<file path="src/rtl/uart_tx_fifo.sv">
// UART transmitter fed by a small input FIFO: programmable bit period, optional
// parity, one or two stop bits, back-to-back frames while words are queued.
module uart_tx_fifo #(
  parameter int DATAWIDTH  = 8,
  parameter int CLKDIV     = 16,
  parameter int PARITY     = 0,
  parameter int STOPBITS   = 1,
  parameter int FIFO_DEPTH = 4
) (
  input  logic                 CLK,
  input  logic                 RST,
  input  logic [DATAWIDTH-1:0] DATA,
  input  logic                 DATARDY,
  output logic                 FULL,
  output logic                 READ,
  output logic                 BUSY,
  output logic                 TX
);

  localparam int AW   = $clog2(FIFO_DEPTH);
  localparam int CW   = AW + 1;
  localparam int DIVW = $clog2(CLKDIV);
  localparam int BCW  = 4;
  // Reserved encoding 3 falls through to "no parity".
  localparam bit USE_PAR = (PARITY == 1) || (PARITY == 2);

  typedef enum logic [2:0] {
    S_IDLE,
    S_START,
    S_DATA,
    S_PARITY,
    S_STOP
  } state_t;

  state_t               state, state_next;
  logic [DATAWIDTH-1:0] mem [FIFO_DEPTH];
  logic [AW-1:0]        wr_ptr, rd_ptr;
  logic [CW-1:0]        count, count_next;
  logic                 push, pop, empty;
  logic [DIVW-1:0]      div, div_next;
  logic                 div_end;
  logic [BCW-1:0]       bit_cnt, bit_cnt_next;
  logic [DATAWIDTH-1:0] shift, shift_next;
  logic                 par, par_next;
  logic                 tx_next;

  function automatic logic parity_of(input logic [DATAWIDTH-1:0] d);
    return (PARITY == 1) ? ~(^d) : ^d;
  endfunction

  assign push       = DATARDY && !FULL;
  assign empty      = (count == '0);
  assign count_next = count + CW'(push) - CW'(pop);
  assign div_end    = (div == DIVW'(CLKDIV - 1));

  always_comb begin
    state_next   = state;
    div_next     = div_end ? '0 : div + 1'b1;
    bit_cnt_next = bit_cnt;
    shift_next   = shift;
    par_next     = par;
    pop          = 1'b0;
    case (state)
      S_IDLE: begin
        div_next = '0;
        if (!empty) begin
          pop          = 1'b1;
          bit_cnt_next = '0;
          state_next   = S_START;
        end
      end
      S_START: begin
        if (div_end) state_next = S_DATA;
      end
      S_DATA: begin
        if (div_end) begin
          shift_next = shift >> 1;
          if (bit_cnt == BCW'(DATAWIDTH - 1)) begin
            bit_cnt_next = '0;
            state_next   = USE_PAR ? S_PARITY : S_STOP;
          end else begin
            bit_cnt_next = bit_cnt + 1'b1;
          end
        end
      end
      S_PARITY: begin
        if (div_end) state_next = S_STOP;
      end
      S_STOP: begin
        if (div_end) begin
          if (bit_cnt == BCW'(STOPBITS - 1)) begin
            bit_cnt_next = '0;
            // Chain straight into the next start bit when more words wait.
            if (!empty) begin
              pop        = 1'b1;
              state_next = S_START;
            end else begin
              state_next = S_IDLE;
            end
          end else begin
            bit_cnt_next = bit_cnt + 1'b1;
          end
        end
      end
      default: state_next = S_IDLE;
    endcase
    if (pop) begin
      shift_next = mem[rd_ptr];
      par_next   = parity_of(mem[rd_ptr]);
    end
    // TX is registered from the next-state view so it changes with the state.
    case (state_next)
      S_START:  tx_next = 1'b0;
      S_DATA:   tx_next = shift_next[0];
      S_PARITY: tx_next = par_next;
      default:  tx_next = 1'b1;
    endcase
  end

  always_ff @(posedge CLK or posedge RST) begin
    if (RST) begin
      state   <= S_IDLE;
      div     <= '0;
      bit_cnt <= '0;
      wr_ptr  <= '0;
      rd_ptr  <= '0;
      count   <= '0;
      FULL    <= 1'b0;
      READ    <= 1'b0;
      BUSY    <= 1'b0;
      TX      <= 1'b1;
    end else begin
      state   <= state_next;
      div     <= div_next;
      bit_cnt <= bit_cnt_next;
      count   <= count_next;
      FULL    <= (count_next == CW'(FIFO_DEPTH));
      READ    <= push;
      BUSY    <= (state_next != S_IDLE);
      TX      <= tx_next;
      if (push) wr_ptr <= wr_ptr + 1'b1;
      if (pop)  rd_ptr <= rd_ptr + 1'b1;
    end
  end

  always_ff @(posedge CLK) begin
    if (push) mem[wr_ptr] <= DATA;
    shift <= shift_next;
    par   <= par_next;
  end

endmodule

</file>
<file path="config.mk">
export PLATFORM = ihp-sg13g2
export DESIGN_NAME = uart_tx_fifo
export DESIGN_NICKNAME = d
export VERILOG_FILES = /design/src/rtl/uart_tx_fifo.sv
export SDC_FILE = /design/constraint.sdc
export NUM_CORES = 1
export LEC_CHECK = 0
export BUFFER_PORTS_ARGS = -buffer_cell sg13g2_buf_1
export CAP_MARGIN = 20
export CORE_MARGIN = 20
export CORE_UTILIZATION = 30
export DETAILED_ROUTE_END_ITERATION = 12
export GPL_ROUTABILITY_DRIVEN = 0
export PLACE_DENSITY_LB_ADDON = 0.05
export SYNTH_ARGS = -nofsm -noshare
export SYNTH_HDL_FRONTEND = slang
export SYNTH_SLANG_ARGS = --single-unit
</file>
<file path="constraint.sdc">
create_clock -name CLK -period 1.9 [get_ports CLK]
set_input_delay 0.285 -clock CLK [delete_from_list [all_inputs] [get_ports CLK]]
set_output_delay 0.285 -clock CLK [all_outputs]
set_load 0.005 [all_outputs]
</file>
==> metrics.csv, run 1 <==
metric;value;unit
firstDrtPassIters;4;
yosysTopAreaCell;dfrbpq_1;
synthMuxAreaShare;0.170;
drv_fanout;1;
cts_resized;0;
clk_latency;330;ps
drive_gt1_frac;0.0862;
yosys.area_share.simple;0.106;
ys_types;33;
worst_setup_path_end_kind;register;
ant_nets;0;
max_slew_margin;0.863;
synth_most_common_cell;dfrbpq_1;
nWellTaps;0;
path_cells;nor4_2 -> a21oi_1 -> nor2_2 -> mux2_2 -> a221oi_1;
route.metal3.wl;4130;um
ys.warnings.count;1;
place_ws;398;ps
synth-xor-area-share;0.0508;
nFillCells;1097;
worst_clock_skew;4.28;ps
ys_top_cells_by_area;dfrbpq_1 57%, mux2_1 11%, mux4_1 5.6%;
htree_levels;4;
grt_overflow_total;0;
grt.metal3_usage;0.0725;
core.rowCount;34;
power_per_cell_area;689;nW/um2
dp.cells;307;
setup_slack;388;ps
grt_setup_unrepaired;no;
cpPeakStageDelay;290;ps
synth-compound-area-share;0.0705;
antenna_found_initial;0;
syn_avg_cell_area;22.1;um2
io_pins;15;
cts_tree;built;
r2r_setup_slack;390;ps
slew_viol_final;0;
grt_max_degree;17;
die_area;30400;um2
vias_per_cell;5.77;
maxCapViolCount;0;
hold_buffers;0;
synthTopCellsByCount;63 x dfrbpq_1, 33 x mux2_1, 21 x o21ai_1, 15 x inv_1, 14 x xnor2_1;
cts_sinks;63;
synth_ff_type;dfrbpq_1;
reg2regPathDepth;5;
wl;8560;um
setup-tns-final;0;ps
hold_depth;3;
p_leak;0.715;uW
reg2reg_to;TX;
grt.metal2_usage;0.0969;
timing.rr.start;bit_cnt[0];
place_area;5840;um2
postSynthCellCount;246;
crit_required;2090;ps
core;17200;um2
drt_iter0_drc;35;
critPathMaxFanout;8;
first_global_vias;2160;
wl_per_cell;26.4;um
ys_seq_area_frac;0.569;
yosys_register_bits;63;
setup_viol;0;
num_vias;1874;
grt_use_total;0.0417;
hp-class;input port to register;
synth_area;5430;um2
path_class;register to register;
cp.arrival;1700;ps
area.growth.synth_to_final;14.8;%
clk_pin_slew;30;ps
period_needed;1510;ps
die_width;174;um
route.metal4.wl;13;um
dp_hpwl;6220;um
post-cts-setup-buffers;0;
dieHeight;174;um
violations;max-fanout violations;
initial_utilization;0.315;
critPathLaunchType;register;
grtUsagemetal4;0;
period_share;0.796;
cts_buffers;17;
grt_pass1_wl;13800;um
hold_start;DATARDY;
final_nets;337;
drc;0;
cts_root_buffer;buf_4;
top_usage_layer;Metal2;
metal2_length;4420;um
synth_comb_area_leader;multiplexers;
design_area;6230;um2
synth_top_area_share;0.569;
max_freq;661;MHz
crit_slowest_cell;nor4_2;
diodes;0;
status;finished with violations;
hold_viol;0;
clockBufferDepth;2;
total_power;4290;uW
port_buffers;14;
peakVddDrop;6.03;mV
hold_end;wr_ptr[0];
tightest_slew;344;ps
final_cells;325;
[critical path: cells and delay by family (launching register included)]
family / cells / cell delay (ps)
simple gates: 2 / 530
mux: 1 / 230
compound gates: 2 / 380
flops: 1 / 230
[routing by layer]
| layer | part of all wire | vias to the layer above |
|---|---|---|
| Metal1 | - | 1049 |
| Metal2 | 0.52 | 819 |
| Metal3 | 0.48 | 6 |
| Metal4 | 0.0015 | 0 |
| Metal5 | 0 | - |
[area by class of cell]
type	instances	area [um2]	area share
sequential	63	3090	0.495
multi-input combinational	159	2160	0.346
clock buffer	17	392	0.0629
tie	41	298	0.0477
timing repair buffer	29	214	0.0344
inverter	15	81.6	0.0131
clock inverter	1	5.44	0.000873
[kinds of logic after synthesis]
group | Yosys count
mux | 42
other cells | 1
buf+inv | 23
flops | 63
simple gates | 59
xor+xnor | 19
compound gates | 39
[report_power, final]
| part | switching (uW) | internal [uW] |
|---|---|---|
| clock | 375 | 634 |
| sequential | 168 | 2370 |
| combinational | 295 | 455 |
[state kept, by name, indices dropped and copies added, names as in the netlist]
signal   count
state        3
FULL         1
mem         32
par          1
shift        8
wr_ptr       2
rd_ptr       2
bit_cnt      4
BUSY         1
count        3
TX           1
READ         1
div          4
[cell usage in the layout, fill, tap and decap left out, types with 3 or more instances in the layout]
cell,instances
mux4_1,8
xnor2_1,14
inv_1,16
tiehi,41
a21oi_1,7
nand2_1,11
nand4_1,4
buf_1,27
dfrbpq_1,63
and2_1,4
nand3_1,5
nor3_2,3
a21o_1,3
nor3_1,5
xor2_1,5
nand2b_1,6
o21ai_1,21
nor2_1,9
a22oi_1,7
nor2_2,3
mux2_1,33
buf_8,16
[per-stage QoR]
stage	util	hold WS [ps]
4_1_cts	0.362	156
3_5_place_dp	0.339	292
6_report	0.362	170
5_1_grt	0.362	159
3_3_place_gp	0.339	296
2_1_floorplan	-	277
[worst max-delay path by stage]
stage / start / end / slack, ps / depth (start not counted)
detailed placement: bit_cnt[0] / TX / 400 / 5
floorplan: div[0] / TX / 630 / 5
global route: bit_cnt[0] / TX / 290 / 5
global placement: bit_cnt[0] / TX / 400 / 5
finish: bit_cnt[0] / TX / 390 / 5
CTS: bit_cnt[0] / TX / 390 / 5
Power figures use the tool's default switching activity.
==> inputs of run 2 (changes only) <==
Clock period 1.9 ns to 1.44 ns, I/O delays scaled along.
==> metrics.csv, run 2 (same netlist as run 1, synthesis figures left out) <==
metric;value;unit
timing.rr.start;div[0];
cts_tree;built;
cp.arrival;1500;ps
cts_sinks;63;
route.metal3.wl;4160;um
dp_hpwl;6250;um
setup_viol;0;
slew_viol_final;0;
htree_levels;4;
grt_pass1_wl;14000;um
mostFrequentLayoutCells;63 x dfrbpq_1, 41 x tiehi, 33 x mux2_1;
grt_max_degree;17;
dieHeight;174;um
cts_root_buffer;buf_4;
wl_per_cell;25.3;um
place_area;5910;um2
largestRegisters;mem x32, shift x8;
drt_iter0_drc;49;
max_slew_margin;0.903;
grt_use_total;0.0413;
crit_required;1650;ps
drive_gt1_frac;0.102;
utilization;0.367;
status;finished with violations;
critPathLaunchType;register;
hold_viol;0;
grt_setup_unrepaired;no;
setup-tns-final;0;ps
holdWs;123;ps
port_buffers;14;
antenna_found_initial;0;
max_freq;773;MHz
critPathMaxFanout;8;
clockBufferDepth;2;
largest-register;mem;
period_share;0.898;
period_needed;1290;ps
die_width;174;um
first_global_vias;2216;
firstDrtPassIters;4;
worst_setup_path_end_kind;register;
core.rowCount;34;
num_vias;1950;
tightest_slew;243;ps
nWellTaps;0;
area.growth.synth_to_final;16.3;%
path_class;register to register;
dp.cells;314;
design_area;6310;um2
wl;8410;um
cts_buffers;17;
hp-class;input port to register;
post-cts-setup-buffers;0;
largest_reg_flops;32;
p_leak;0.713;uW
die_area;30400;um2
initial_utilization;0.315;
worst_clock_skew;3.19;ps
core;17200;um2
crit_start;div[0];
hold_buffers;0;
drv_fanout;1;
ant_nets;0;
power_per_cell_area;895;nW/um2
drc;0;
maxCapViolCount;0;
clk_pin_slew;30;ps
peakVddDrop;5.02;mV
io_pins;15;
route.metal4.wl;67;um
violations;max-fanout violations;
clk_latency;330;ps
top_layer;Metal4;
final_common_cell;dfrbpq_1;
diodes;0;
final_cells;332;
grt_overflow_total;0;
vias_per_cell;5.87;
hold_start;DATA[3];
final_nets;344;
metal2_length;4180;um
## run 2: cell count changes in the layout (fill, tap and decap cells not counted), sizes merged
cell	previous run	this run
buf	46	53
## run 2: path summary, 6_finish.rpt
kind / end / slack (ps) / cells after the start
worst max register to register: shift[4] / 150 / 6
worst max-delay path: shift[4] / 150 / 6
worst min-delay path: mem[2][3] / 120 / 2
min in group asynchronous: wr_ptr[0] / 250 / 2
max in group asynchronous: TX / 890 / 3
worst min register to register: shift[5] / 300 / 2
## run 2: layout make-up
| class | instances | area, um2 |
|---|---|---|
| flip-flops and latches | 63 | 3090 |
| tie cells | 41 | 298 |
| inverters | 15 | 81.6 |
| fillers | 1085 | 10900 |
| multi-input cells | 159 | 2160 |
| clock buffers | 17 | 392 |
| clock inverters | 1 | 5.44 |
| repair buffers | 36 | 288 |
## run 2: per-layer routing
layer / vias up / GRT usage
Metal1: 1065 / -
Metal2: 868 / 0.0902
Metal3: 17 / 0.0758
Metal4: 0 / 0.000590
Metal5: - / 0
## run 2: worst max-delay path, cell delays in order (launching register included)
cell and delay (ps):
dfrbpq_1 230, and4_1 250, a21oi_1 130, nor2_2 160, buf_1 190, or2_2 170
o21ai_1 60
## run 2: repair_timing
| action | CTS | global route |
|---|---|---|
| hold endpoints to repair | 0 | 0 |
| resized for setup | 0 | 1 |
| endpoints found under the setup margin | 0 | 2 |
## run 2: stage by stage
stage	setup slack (ps)	power, uW
4_1_cts	119	5730
6_report	147	5650
3_5_place_dp	130	4380
2_1_floorplan	170	4110
5_1_grt	12.6	5960
3_3_place_gp	35.5	4370
## run 2: power by group
part | total, uW | switching (uW) | internal, uW
logic | 1000 | 392 | 609
clock network | 1320 | 487 | 837
registers | 3320 | 204 | 3120
==> inputs of run 3 (changes only) <==
Settings changed: REMOVE_ABC_BUFFERS set to 1.
==> metrics.csv, run 3 (same netlist as run 1, synthesis figures left out) <==
metric;value;unit
num_vias;1950;
cts_tree;built;
largest_reg_flops;32;
max_slew_margin;0.877;
dp.cells;316;
htree_levels;4;
vias_per_cell;5.84;
nWellTaps;0;
metal2_length;4270;um
clk_latency;330;ps
worst_clock_skew;3.08;ps
p_leak;0.711;uW
grt.metal2_usage;0.0989;
drc;0;
antenna_found_initial;0;
grt.metal3_usage;0.0702;
dieHeight;174;um
grt_use_total;0.0415;
path_class;register to register;
dp_hpwl;6200;um
crit_required;1630;ps
final_nets;346;
period_share;0.922;
slew_viol_final;0;
setup_viol;0;
worst_setup_path_end_kind;register;
port_buffers;14;
firstDrtPassIters;4;
hold_viol;0;
total_power;5670;uW
holdWs;112;ps
peakVddDrop;4.19;mV
grt_pass1_wl;13700;um
violations;max-fanout violations;
max_freq;753;MHz
status;finished with violations;
cp.arrival;1520;ps
route.metal4.wl;23;um
mostFrequentLayoutCells;63 x dfrbpq_1, 41 x tiehi, 33 x mux2_1;
wl_per_cell;25.1;um
clk_pin_slew;30;ps
final_cells;334;
die_width;174;um
route.metal3.wl;4100;um
largest-register;mem;
die_area;30400;um2
cts_root_buffer;buf_4;
largestRegisters;mem x32, shift x8;
drv_fanout;1;
grtUsagemetal4;0;
top_usage_layer;Metal2;
grt_max_degree;17;
drt_iter0_drc;50;
place_ws;118;ps
core.rowCount;34;
nFillCells;1088;
path_cells;nand4_1 -> nor3_2 -> mux2_1 -> mux2_2 -> a221oi_1;
cts_buffers;17;
seq_area;3090;um2
final_common_cell;dfrbpq_1;
ant_nets;0;
drive_gt1_frac;0.111;
crit_family;simple AND/OR/NAND/NOR gates;
area.growth.synth_to_final;17.1;%
io_pins;15;
cpPeakStageDelay;310;ps
maxCapViolCount;0;
wl;8390;um
cts_sinks;63;
multiInputGateArea;2160;um2
post-cts-setup-buffers;0;
crit_slowest_cell;nand4_1;
critPathMaxFanout;6;
cp_num_buf_inv;0;
initial_utilization;0.315;
critPathLaunchType;register;
first_global_vias;2201;
setup-tns-final;0;ps
power_per_cell_area;892;nW/um2
grt_setup_unrepaired;no;
tightest_slew;308;ps
diodes;0;
hp-class;input port to register;
period_needed;1330;ps
grt_overflow_total;0;
setup_slack;112;ps
core;17200;um2
clockBufferDepth;2;
-- run 3: changes by cell type in the layout (fill, tap and decap cells not counted) --
cell   previous run  this run
buf_1            29        28
buf_8            17        18
buf_2             6         7
buf_4             1         2
-- run 3: path summary, 6_finish.rpt --
check,from,end,slack (ps),depth (start not counted)
worst max-delay path,div[0],TX,110,5
worst min-delay path,DATA[0],mem[3][0],110,2
worst max register to register,div[0],TX,110,5
worst min register to register,shift[1],shift[1],300,2
max in group asynchronous,RST,TX,910,4
min in group asynchronous,RST,wr_ptr[1],280,2
-- run 3: stage by stage --
step           instance area [um2]  utilization
2_1_floorplan                 5620            -
3_3_place_gp                  5950        0.346
3_5_place_dp                  5950        0.346
4_1_cts                       6350        0.369
5_1_grt                       6350        0.369
6_report                      6350        0.369
-- run 3: final cells by class --
| cell class | count | area share |
|---|---|---|
| repair buffers | 38 | 0.0517 |
| multi-input cells | 159 | 0.340 |
| clock buffers | 17 | 0.0617 |
| clock inverters | 1 | 0.000857 |
| tie cells | 41 | 0.0468 |
| flip-flops and latches | 63 | 0.486 |
| inverters | 15 | 0.0128 |
-- run 3: routing by layer --
layer | part of all wire | vias to the layer above
Metal1 | - | 1069
Metal2 | 0.51 | 873
Metal3 | 0.49 | 8
Metal4 | 0.0027 | 0
Metal5 | 0 | -
-- run 3: power by group --
group	internal, uW	switching [uW]
combinational	613	393
clock	838	493
sequential	3120	206
total	4570	1090
-- run 3: worst register-to-register path, stage delays in order, from the launching register on --
cell	delay, ps
dfrbpq_1	230
nand4_1	310
nor3_2	150
mux2_1	200
mux2_2	140
a221oi_1	150
-- run 3: repair_timing --
| item | 4_1_cts | 5_1_grt |
|---|---|---|
| hold buffers | 0 | 0 |
| resized for setup | 0 | 1 |
| endpoints found under the setup margin | 0 | 4 |
